File: src/rtl/alu_dispatch_24bit.sv
// ALU operation dispatcher: one-hot unit select plus a registered result, with a shift-add multiplier for MUL.
// Latency: non-MUL result is valid on the edge after accept; MUL result is valid WIDTH edges after accept.
// Backpressure: in_ready drops while an op is in flight; the result is held in DONE until out_ready.
module alu_dispatch_24bit #(
  parameter int WIDTH = 24,
  parameter int CNT_W = 5
) (
  input  logic             clk,
  input  logic             reset,
  input  logic             in_valid,
  output logic             in_ready,
  input  logic [2:0]       in_sel,
  input  logic [WIDTH-1:0] in_a,
  input  logic [WIDTH-1:0] in_b,
  output logic [7:0]       unit_sel,
  output logic             busy,
  output logic             out_valid,
  input  logic             out_ready,
  output logic [WIDTH-1:0] out_result,
  output logic             out_err
);

  typedef enum logic [1:0] {S_IDLE, S_BUSY, S_DONE} state_t;

  localparam logic [2:0] OP_AND = 3'd0;
  localparam logic [2:0] OP_OR  = 3'd1;
  localparam logic [2:0] OP_ADD = 3'd2;
  localparam logic [2:0] OP_SLT = 3'd3;
  localparam logic [2:0] OP_MUL = 3'd4;
  localparam logic [2:0] OP_XOR = 3'd5;
  localparam logic [2:0] OP_SLL = 3'd6;
  localparam logic [2:0] OP_ILL = 3'd7;

  localparam logic [CNT_W-1:0] LAST_CNT = CNT_W'(WIDTH - 1);

  state_t           state_q, state_d;
  logic [7:0]       unit_sel_q, unit_sel_d;
  logic [WIDTH-1:0] result_q, result_d;
  logic             err_q, err_d;
  logic [WIDTH-1:0] mcand_q, mcand_d;
  logic [WIDTH-1:0] mplier_q, mplier_d;
  logic [WIDTH-1:0] acc_q, acc_d;
  logic [CNT_W-1:0] cnt_q, cnt_d;

  logic [WIDTH-1:0] alu_res;
  logic [WIDTH-1:0] acc_sum;
  logic [4:0]       shamt;

  // Reset gates in_ready so no request is taken while reset is applied.
  assign in_ready   = (state_q == S_IDLE) && !reset;
  assign busy       = (state_q == S_BUSY);
  assign out_valid  = (state_q == S_DONE);
  assign unit_sel   = unit_sel_q;
  assign out_result = result_q;
  assign out_err    = err_q;

  assign shamt   = in_b[4:0];
  // One shift-add step: add the multiplicand when the current multiplier LSB is set.
  assign acc_sum = acc_q + (mplier_q[0] ? mcand_q : '0);

  // Single-cycle result for every opcode except MUL (MUL is handled by the iteration path).
  always_comb begin
    alu_res = '0;
    case (in_sel)
      OP_AND: alu_res = in_a & in_b;
      OP_OR:  alu_res = in_a | in_b;
      OP_ADD: alu_res = in_a + in_b;
      OP_SLT: alu_res = {{(WIDTH-1){1'b0}}, ($signed(in_a) < $signed(in_b))};
      OP_XOR: alu_res = in_a ^ in_b;
      OP_SLL: alu_res = (int'(shamt) >= WIDTH) ? '0 : (in_a << shamt);
      default: alu_res = '0;
    endcase
  end

  // Next-state and datapath-register update for the IDLE/BUSY/DONE sequencer.
  always_comb begin
    state_d    = state_q;
    unit_sel_d = unit_sel_q;
    result_d   = result_q;
    err_d      = err_q;
    mcand_d    = mcand_q;
    mplier_d   = mplier_q;
    acc_d      = acc_q;
    cnt_d      = cnt_q;
    case (state_q)
      S_IDLE: begin
        if (in_valid && in_ready) begin
          unit_sel_d = 8'd1 << in_sel;
          if (in_sel == OP_MUL) begin
            mcand_d  = in_a;
            mplier_d = in_b;
            acc_d    = '0;
            cnt_d    = '0;
            err_d    = 1'b0;
            state_d  = S_BUSY;
          end else begin
            result_d = alu_res;
            err_d    = (in_sel == OP_ILL);
            state_d  = S_DONE;
          end
        end
      end
      S_BUSY: begin
        acc_d    = acc_sum;
        mcand_d  = mcand_q << 1;
        mplier_d = mplier_q >> 1;
        cnt_d    = cnt_q + CNT_W'(1);
        if (cnt_q == LAST_CNT) begin
          result_d = acc_sum;
          state_d  = S_DONE;
        end
      end
      S_DONE: begin
        // Result and error flag stay visible after the handshake; only the unit select clears.
        if (out_ready) begin
          unit_sel_d = '0;
          state_d    = S_IDLE;
        end
      end
      default: state_d = S_IDLE;
    endcase
  end

  // State and datapath registers; reset abandons any in-flight operation.
  always_ff @(posedge clk or posedge reset) begin
    if (reset) begin
      state_q    <= S_IDLE;
      unit_sel_q <= '0;
      result_q   <= '0;
      err_q      <= 1'b0;
      mcand_q    <= '0;
      mplier_q   <= '0;
      acc_q      <= '0;
      cnt_q      <= '0;
    end else begin
      state_q    <= state_d;
      unit_sel_q <= unit_sel_d;
      result_q   <= result_d;
      err_q      <= err_d;
      mcand_q    <= mcand_d;
      mplier_q   <= mplier_d;
      acc_q      <= acc_d;
      cnt_q      <= cnt_d;
    end
  end

endmodule

File: config.mk
export PLATFORM = ihp-sg13g2
export DESIGN_NAME = alu_dispatch_24bit
export DESIGN_NICKNAME = d
export VERILOG_FILES = /design/src/rtl/alu_dispatch_24bit.sv
export SDC_FILE = /design/constraint.sdc
export NUM_CORES = 1
export LEC_CHECK = 0
export ABC_AREA = 1
export BUFFER_PORTS_ARGS = -buffer_cell sg13g2_buf_2
export CORE_ASPECT_RATIO = 1.5
export CORE_MARGIN = 24
export CORE_UTILIZATION = 30
export CTS_BUF_LIST = sg13g2_buf_8
export CTS_CLUSTER_DIAMETER = 100
export DETAILED_ROUTE_END_ITERATION = 10
export PLACE_DENSITY_LB_ADDON = 0.2
export SKIP_LAST_GASP = 1
export SYNTH_ARGS = -nofsm -noshare
export SYNTH_HDL_FRONTEND = slang
export SYNTH_SLANG_ARGS = --single-unit
File: constraint.sdc
create_clock -name clk -period 4.69 [get_ports clk]
set_input_delay 0.938 -clock clk [delete_from_list [all_inputs] [get_ports clk]]
set_output_delay 0.938 -clock clk [all_outputs]
set_load 0.01 [all_outputs]
==> results.yml, run 1 <==
outcome:
  status: "complete, but fails checks"
  violations: "max-fanout violations"
place:
  io_buffers: 90
  dpl_cell_area_um2: 17500
  place_congestion: 0.497
  dp.final_hpwl_um: 38300
critical_path:
  worst-endpoint-arrival_ns: 3.30
  reg2regPathDepth: 29
  slowest_stage: "buf_1"
  r2r-end: "out_result[22]$_DFFE_PP0P_"
  startpoint: "in_b[2]"
  cp.required_ns: 4.81
  worst-path-max-fanout: 5
  critPathCaptureType: "register"
  path_class: "input pin to register"
  worst-r2r-setup-slack_ns: 1.85
  worstSetupStartpointType: "input pin"
  endpoint: "out_result[22]$_DFFE_PP0P_"
  crit_path_max_incr_delay_ns: 0.12
  r2r_start: "mplier_q[0]$_DFFE_PP0P_"
  cp_common_cell: "nand2_2"
sta:
  fin_tns_setup_ns: 0
  skew_ns: 0.00744
  rsz0062_at_grt: "no"
  setup_viol: 0
  max-slew-margin-rel: 0.804
  drv_slew: 0
  fmax_ghz: 0.315
  fin_crit_sh: 0.677
  drv_fanout: 1
  tightest_slew_ns: 0.491
  timing.final.crit_period_ns: 3.17
  hold_viol: 0
cts:
  clock-sinks: 112
  cts_resized: 0
  cts_buffer_depth: 2
  cts_buffers: 17
  post-cts-setup-buffer-count: 0
  cts-root-buf: "buf_8"
  cts_htree_levels: 4
  path_clk_slew_ns: 0.04
  clk_latency_ns: 0.24
  hold_buffers: 0
  cts_tree: "built"
finish:
  final_area_um2: 17900
  fin_nets: 1622
  area_delta_synth_final_pct: 7.46
  antenna_cells: 0
  final_cell_mix: "nand2_1 (249), o21ai_1 (192), inv_1 (185)"
  drive_gt1_frac: 0.115
  final_common_cell: "nand2_1"
min_path:
  hp-class: "register to register"
logic_synthesis:
  ys_seq_area_frac: 0.330
  syn_inst: 1428
  syn-num-nets: 1483
  netlist_area_um2: 16600
  synth_mux_area_frac: 0.00436
  synth_comb_area_leader: "simple AND/OR/NAND/NOR gates"
  synth-xor-area-share: 0.0113
  avgSynthCellArea_um2: 11.7
  synth-seq-cells: 112
  ys_types: 30
  yosys_warnings: 1
  synth_compound_area_frac: 0.217
  synth-simple-area-share: 0.328
detailed_routing:
  wl_per_cell_um: 28.9
  drc: 0
  drt-total-wl_um: 45200
  via_per_inst: 6.19
  dr.pass1.iters: 4
  initialDrtViolationCount: 541
  ant_nets: 0
  vias: 9694
grt:
  grt_pass1_vias: 9506
  grt_pass1_wl_um: 67400
  grt_usage: 0.0738
  overflow: 0
  grt_max_degree: 17
  antenna_found_initial: 0
die:
  rows: 75
  dieArea_um2: 80800
  num_io_pins: 91
  die_w_um: 240
  die_h_um: 336
  core_area_um2: 54400
  n_tap_cell: 0
  start_util: 0.306
power:
  internal_power_mw: 2.50
  combPwrFrac: 0.309
  pwr_density_cell_nw_per_um2: 199
  vdd_drop_max_mv: 2.51
  p_switching_mw: 1.05
  clkPwrFrac: 0.141
  p_leak_nw: 2320
  switching_share: 0.297
  finalPower_mw: 3.55
  seqPwrFrac: 0.551
run:
  maxCapViolCount: 0
-- stage by stage --
stage               std cells  hold WS (ns)   util  worst slack [ns]
floorplan                1428         0.264      -              1.62
global placement         1548         0.278  0.321              1.32
detailed placement       1548         0.278  0.321              1.28
CTS                      1565         0.285  0.328              1.56
global route             1565         0.305  0.328              1.32
finish                   1565         0.288  0.328              1.52
-- synth_stat cells --
| cell | instances | area share |
|---|---|---|
| a21o_1 | 27 | 0.021 |
| nor2_2 | 5 | 0.0033 |
| nor3_1 | 34 | 0.019 |
| mux2_1 | 4 | 0.0044 |
| inv_2 | 4 | 0.0017 |
| nor2_1 | 110 | 0.048 |
| nor4_1 | 5 | 0.0033 |
| nand2_1 | 249 | 0.11 |
| nand2_2 | 58 | 0.038 |
| nand3b_1 | 15 | 0.011 |
| buf_8 | 11 | 0.016 |
| and3_1 | 3 | 0.0023 |
| a221oi_1 | 4 | 0.0035 |
| buf_1 | 68 | 0.030 |
| nand2b_2 | 3 | 0.0026 |
| and2_1 | 3 | 0.0016 |
| a21oi_2 | 2 | 0.0017 |
| xor2_1 | 3 | 0.0026 |
| nand2b_1 | 43 | 0.023 |
| o21ai_1 | 192 | 0.10 |
| dfrbpq_1 | 112 | 0.33 |
| a22oi_1 | 19 | 0.012 |
| nand3_1 | 98 | 0.053 |
| buf_2 | 1 | 0.00055 |
| nand4_1 | 10 | 0.0065 |
| xnor2_1 | 10 | 0.0087 |
| a21oi_1 | 136 | 0.074 |
| nor2b_1 | 12 | 0.0065 |
| inv_1 | 185 | 0.061 |
| buf_4 | 2 | 0.0017 |
-- state kept, by name, indices dropped and copies added, names as in the netlist --
register	flops
cnt_q	5
mplier_q	24
mcand_q	24
out_err	1
acc_q	24
state_q	2
unit_sel	8
out_result	24
-- power groups by stage --
| stage | clock network, mW | logic [mW] | registers [mW] |
|---|---|---|---|
| 3_3_place_gp | 0 | 1.09 | 1.97 |
| 4_1_cts | 0.513 | 1.11 | 1.96 |
| 5_1_grt | 0.546 | 1.25 | 1.99 |
| 3_5_place_dp | 0 | 1.11 | 1.97 |
| 6_report | 0.501 | 1.10 | 1.96 |
| 2_1_floorplan | 0 | 0.772 | 1.95 |
-- cells by family (layout without fill, tap and decap cells) --
logic type | Yosys count | after routing
AND/OR/NAND/NOR | 648 | 648
AO/OA/AOI/OAI | 380 | 380
buffers and inverters | 271 | 408
flip-flops | 112 | 112
XOR/XNOR | 13 | 13
multiplexers | 4 | 4
-- worst min path at each step --
stage	start	end	cells past startpoint	slack (ns)
after global placement	mplier_q[16]$_DFFE_PP0P_	mplier_q[16]$_DFFE_PP0P_	2	0.28
after global routing	mplier_q[19]$_DFFE_PP0P_	mplier_q[19]$_DFFE_PP0P_	2	0.30
after floorplan	cnt_q[1]$_DFFE_PP0P_	cnt_q[1]$_DFFE_PP0P_	2	0.26
after detailed placement	cnt_q[1]$_DFFE_PP0P_	cnt_q[1]$_DFFE_PP0P_	2	0.28
after CTS	cnt_q[1]$_DFFE_PP0P_	cnt_q[1]$_DFFE_PP0P_	2	0.28
final	cnt_q[1]$_DFFE_PP0P_	cnt_q[1]$_DFFE_PP0P_	2	0.29
-- metal layers --
metal	up-vias	routed length [um]	global-route usage
Metal1	5031	-	-
Metal2	4407	24100	0.193
Metal3	256	18900	0.110
Metal4	0	2190	0.00118
Metal5	-	0	0
-- critical path, delay by kind of cell --
family / cells / cell delay [ns]
xor gates and xnor gates: 1 / 0.11
AOI/OAI and AO/OA: 1 / 0.06
buffers and inverters: 4 / 0.33
and+or+nand+nor: 27 / 1.84
-- final cells by class --
type | instances | area (um^2)
clock buffer | 17 | 401
multi-input combinational | 1045 | 9320
inverter | 189 | 1040
timing repair buffer | 202 | 1630
fill | 3842 | 36600
sequential | 112 | 5490
Note: power is estimated with default switching activity, not from simulation.
==> run 2: changes to the inputs <==
--- a/config.mk
+++ b/config.mk
@@ -5,7 +5,7 @@
 export SDC_FILE = /design/constraint.sdc
 export NUM_CORES = 1
 export LEC_CHECK = 0
-export ABC_AREA = 1
+export ABC_AREA = 0
 export BUFFER_PORTS_ARGS = -buffer_cell sg13g2_buf_2
 export CORE_ASPECT_RATIO = 1.5
 export CORE_MARGIN = 24
==> constraint.sdc (replaced) <==
create_clock -name clk -period 2.7 [get_ports clk]
set_input_delay 0.54 -clock clk [delete_from_list [all_inputs] [get_ports clk]]
set_output_delay 0.54 -clock clk [all_outputs]
set_load 0.01 [all_outputs]
==> results.yml, run 2 <==
outcome:
  status: "complete, but fails checks"
  violations: "max-fanout violations"
finish:
  final_common_cell: "o21ai_1"
  post-route-util: 0.325
  drive_gt1_frac: 0.0778
  final_cell_mix: "o21ai_1 (192), nand2_1 (185), buf_1 (172)"
  area_delta_synth_final_pct: 6.83
  antenna_cells: 0
  fin_nets: 1689
cts:
  path_clk_slew_ns: 0.04
  cts_resized: 0
  hold_buffers: 0
  clock-sinks: 112
  cts-root-buf: "buf_8"
  cts_htree_levels: 4
  cts_buffers: 17
  cts_buffer_depth: 2
  post-cts-setup-buffer-count: 0
  cts_tree: "built"
  clk_latency_ns: 0.25
die:
  start_util: 0.304
  num_io_pins: 91
  die_h_um: 354
  n_tap_cell: 0
  rows: 80
  dieArea_um2: 89200
  die_w_um: 252
  core_area_um2: 61500
power:
  pwr_density_cell_nw_per_um2: 349
  finalPower_mw: 6.97
  p_leak_nw: 2630
  vdd_drop_max_mv: 5.29
detailed_routing:
  initialDrtViolationCount: 704
  wl_per_cell_um: 32.7
  drt-total-wl_um: 53400
  vias: 10958
  dr.pass1.iters: 5
  ant_nets: 0
  via_per_inst: 6.71
  drc: 0
critical_path:
  worst-endpoint-arrival_ns: 2.45
  r2r_start: "mplier_q[0]$_DFFE_PP0P_"
  cp.required_ns: 2.81
  slowest_stage: "o21ai_1"
  critPathCaptureType: "register"
  reg2regPathDepth: 13
  worst-r2r-setup-slack_ns: 0.37
  worst-path-max-fanout: 8
  path_buf_inv: 5
  worstSetupStartpointType: "input pin"
  cp.depth: 16
  path_cells: "buf_2 > buf_1 > buf_2 > buf_2 > buf_1 > nand2_1 > o21ai_1 > mux2_1 > a21oi_1 > o21ai_1 > a22oi_1 > o21ai_1 > or3_1 > a21oi_1 > a21o_1 > nor4_1"
  path_class: "input pin to register"
  path_delay_family: "buffers and inverters"
  r2r-end: "out_result[22]$_DFFE_PP0P_"
  crit_path_max_incr_delay_ns: 0.21
sta:
  hold_viol: 0
  fmax_ghz: 0.428
  tightest_slew_ns: 0.413
  drv_fanout: 1
  drv_slew: 0
  timing.final.crit_period_ns: 2.34
  fin_crit_sh: 0.866
  skew_ns: 0.00640
  rsz0062_at_grt: "no"
  max-slew-margin-rel: 0.835
  fin_tns_setup_ns: 0
  setup_viol: 0
min_path:
  holdCritStartpoint: "out_result[19]$_DFFE_PP0P_"
  min_to: "out_result[19]$_DFFE_PP0P_"
  holdPathStages: 2
  hp-class: "register to register"
logic_synthesis:
  avgSynthCellArea_um2: 12.5
  synth-seq-cells: 112
  syn_inst: 1492
  yosysTopAreaCellShare: 0.293
  yosys_warnings: 1
  syn-num-nets: 1547
  synth-xor-area-share: 0.0628
  yosys_most_used_dff: "dfrbpq_1"
  synth-simple-area-share: 0.258
  synth_comb_area_leader: "simple AND/OR/NAND/NOR gates"
  synth_commonest_cells: "o21ai_1 (192), nand2_1 (185), a21oi_1 (149)"
  synth_area_leaders: "dfrbpq_1 (29%), o21ai_1 (9.3%), a21oi_1 (7.2%)"
  ys_types: 33
  synth_mux_area_frac: 0.0631
  synth.most_common_cell: "o21ai_1"
  netlist_area_um2: 18700
  synth_compound_area_frac: 0.237
  synth_top_area_cell: "dfrbpq_1"
  ys_seq_area_frac: 0.293
grt:
  grt_usage: 0.0791
  grt_max_degree: 17
  grt_pass1_wl_um: 78800
  grt_pass1_vias: 10515
  antenna_found_initial: 0
  overflow: 0
run:
  maxCapViolCount: 0
place:
  io_buffers: 90
  place_congestion: 0.497
  dp.final_hpwl_um: 44600
[run 2: cell count changes in the layout (fill, tap and decap cells not counted), moves of 35 or more]
cell     delta
nand2_2    -58
mux2_1     +59
buf_1      +61
xnor2_1    +35
inv_1     -133
and2_1     +56
nand2_1    -64
nand3_1    -64
[run 2: layer usage]
| layer | up-vias | wire, um | track usage |
|---|---|---|---|
| Metal5 | - | 101 | 0 |
| Metal4 | 7 | 3190 | 0.00287 |
| Metal3 | 385 | 22200 | 0.118 |
| Metal2 | 5057 | 27800 | 0.203 |
| Metal1 | 5509 | - | - |
[run 2: area by class of cell]
cell class | instances | area, um^2
Fill cell | 4325 | 41500
Multi-Input combinational cell | 1173 | 11600
Sequential cell | 112 | 5490
Timing Repair Buffer | 278 | 2220
Clock buffer | 17 | 401
Inverter | 52 | 283
[run 2: kinds of logic after synthesis]
logic type / count (synthesis)
AOI/OAI and AO/OA: 449
xor gates and xnor gates: 81
buffers and inverters: 207
DFF: 112
muxes: 64
and+or+nand+nor: 579
[run 2: through the flow]
stage / hold WS (ns) / setup slack [ns] / cell area (um^2) / instances
4_1_cts: 0.285 / 0.341 / 20000 / 1632
6_report: 0.281 / 0.361 / 20000 / 1632
3_3_place_gp: 0.274 / 0.161 / 19600 / 1615
5_1_grt: 0.293 / 0.111 / 20000 / 1632
2_1_floorplan: 0.263 / 0.0302 / 18700 / 1492
3_5_place_dp: 0.275 / 0.153 / 19600 / 1615
[run 2: power by group]
part	internal, mW	switching, mW
combinational	1.03	1.45
clock	0.460	0.437
sequential	3.18	0.415
total	4.67	2.30
[run 2: worst reg2reg max path, stage by stage (launching register included)]
cell      delay [ns]
dfrbpq_1        0.19
buf_2           0.13
buf_1           0.18
buf_1           0.18
buf_1           0.17
buf_1           0.18
nand3_1         0.10
a21oi_1         0.11
o21ai_1         0.11
o21ai_1         0.25
a21o_1          0.17
a221oi_1        0.10
xnor2_1         0.16
a221oi_1        0.15
[run 2: how the worst max path moves through the flow]
stage,startpoint,end,slack [ns]
after floorplan,reset,acc_q[0]$_DFFE_PP0P_,0.03
after global placement,in_b[0],out_result[23]$_DFFE_PP0P_,0.16
after detailed placement,in_b[0],out_result[23]$_DFFE_PP0P_,0.15
after CTS,mcand_q[14]$_DFFE_PP0P_,out_result[22]$_DFFE_PP0P_,0.34
after global routing,mplier_q[0]$_DFFE_PP0P_,out_result[22]$_DFFE_PP0P_,0.11
final,in_b[0],out_result[23]$_DFFE_PP0P_,0.36
==> run 3: changes to the inputs <==
--- a/config.mk
+++ b/config.mk
@@ -13,6 +13,7 @@
 export CTS_BUF_LIST = sg13g2_buf_8
 export CTS_CLUSTER_DIAMETER = 100
 export DETAILED_ROUTE_END_ITERATION = 10
+export MAX_ROUTING_LAYER = Metal4
 export PLACE_DENSITY_LB_ADDON = 0.2
 export SKIP_LAST_GASP = 1
 export SYNTH_ARGS = -nofsm -noshare
==> results.yml, run 3 (synthesis results as in run 2) <==
sta:
  max-slew-margin-rel: 0.832
  rsz0062_at_grt: "no"
  fmax_ghz: 0.428
  fin_tns_setup_ns: 0
  drv_slew: 0
  setup_viol: 0
  skew_ns: 0.00778
  hold_viol: 0
  timing.final.ws_setup_ns: 0.361
  timing.final.crit_period_ns: 2.34
  hold_slack_ns: 0.281
  drv_fanout: 1
  tightest_slew_ns: 0.421
  fin_crit_sh: 0.866
cts:
  cts_htree_levels: 4
  cts_tree: "built"
  path_clk_slew_ns: 0.04
  cts_buffer_depth: 2
  hold_buffers: 0
  clock-sinks: 112
  clk_latency_ns: 0.25
  cts_resized: 0
  cts_buffers: 17
  post-cts-setup-buffer-count: 0
  cts-root-buf: "buf_8"
run:
  maxCapViolCount: 0
grt:
  antenna_found_initial: 0
  grt_usage: 0.109
  grt_max_degree: 17
  overflow: 0
  grt_pass1_wl_um: 78900
  grt_pass1_vias: 10553
finish:
  post-route-util: 0.325
  final_common_cell: "o21ai_1"
  finalNonFillerCells: 1632
  fin_nets: 1689
  final_cell_mix: "o21ai_1 (192), nand2_1 (185), buf_1 (172)"
  area_delta_synth_final_pct: 6.83
  antenna_cells: 0
  drive_gt1_frac: 0.0778
  final_area_um2: 20000
place:
  place_congestion: 0.625
  dp.cells: 1615
  post-place-ws_ns: 0.153
  dpl_cell_area_um2: 19600
  io_buffers: 90
  dp.final_hpwl_um: 44600
detailed_routing:
  initialDrtViolationCount: 703
  drc: 0
  vias: 10877
  drt-total-wl_um: 53400
  top_layer_used: "Metal4"
  dr.pass1.iters: 5
  wl_metal4_um: 2890
  wl_per_cell_um: 32.7
  wl_metal3_um: 22300
  ant_nets: 0
  wirelength_metal2_um: 28200
  via_per_inst: 6.66
die:
  die_h_um: 354
  num_io_pins: 91
  n_tap_cell: 0
  rows: 80
  start_util: 0.304
  core_area_um2: 61500
  die_w_um: 252
  dieArea_um2: 89200
power:
  vdd_drop_max_mv: 5.34
  p_leak_nw: 2630
  pwr_density_cell_nw_per_um2: 349
  finalPower_mw: 6.98
outcome:
  violations: "max-fanout violations"
  status: "complete, but fails checks"
critical_path:
  cp.required_ns: 2.81
  worst-endpoint-arrival_ns: 2.45
  path_class: "input pin to register"
  critPathCaptureType: "register"
  worstSetupStartpointType: "input pin"
  worst-path-max-fanout: 8
min_path:
  hp-class: "register to register"
[run 3: cell counts in the layout (fill, tap and decap cells not counted)]
Identical to the previous run, type by type.
[run 3: final cells by class]
| cell class | instances | area [um^2] |
|---|---|---|
| fillers | 4325 | 41500 |
| inverters | 52 | 283 |
| flip-flops and latches | 112 | 5490 |
| repair buffers | 278 | 2220 |
| clock buffers | 17 | 401 |
| multi-input cells | 1173 | 11600 |
[run 3: worst paths after layout]
kind	start	end	slack, ns	cells after the start
worst max register to register	mplier_q[0]$_DFFE_PP0P_	out_result[22]$_DFFE_PP0P_	0.37	13
worst min register to register	out_result[19]$_DFFE_PP0P_	out_result[19]$_DFFE_PP0P_	0.28	2
min in group asynchronous	reset	unit_sel[4]$_DFFE_PP0P_	0.89	3
worst max-delay path	in_b[0]	out_result[23]$_DFFE_PP0P_	0.36	16
worst min-delay path	out_result[19]$_DFFE_PP0P_	out_result[19]$_DFFE_PP0P_	0.28	2
max in group asynchronous	reset	acc_q[11]$_DFFE_PP0P_	1.35	5
[run 3: critical path, cell delays in order]
cell and delay [ns]:
buf_2 0.08, buf_1 0.17, buf_2 0.18, buf_2 0.12, buf_1 0.18, nand2_1 0.09, o21ai_1 0.07, mux2_1 0.14
a21oi_1 0.08, o21ai_1 0.10, a22oi_1 0.08, o21ai_1 0.21, or3_1 0.15, a21oi_1 0.03, a21o_1 0.12, nor4_1 0.11
[run 3: layer usage]
layer / track usage / vias to the layer above
Metal1: - / 5507
Metal2: 0.203 / 5037
Metal3: 0.118 / 333
Metal4: 0.00335 / 0
Metal5: - / -
[run 3: power breakdown]
group | internal, mW | total (mW) | switching [mW]
logic | 1.03 | 2.48 | 1.45
registers | 3.18 | 3.60 | 0.419
clock network | 0.460 | 0.906 | 0.443
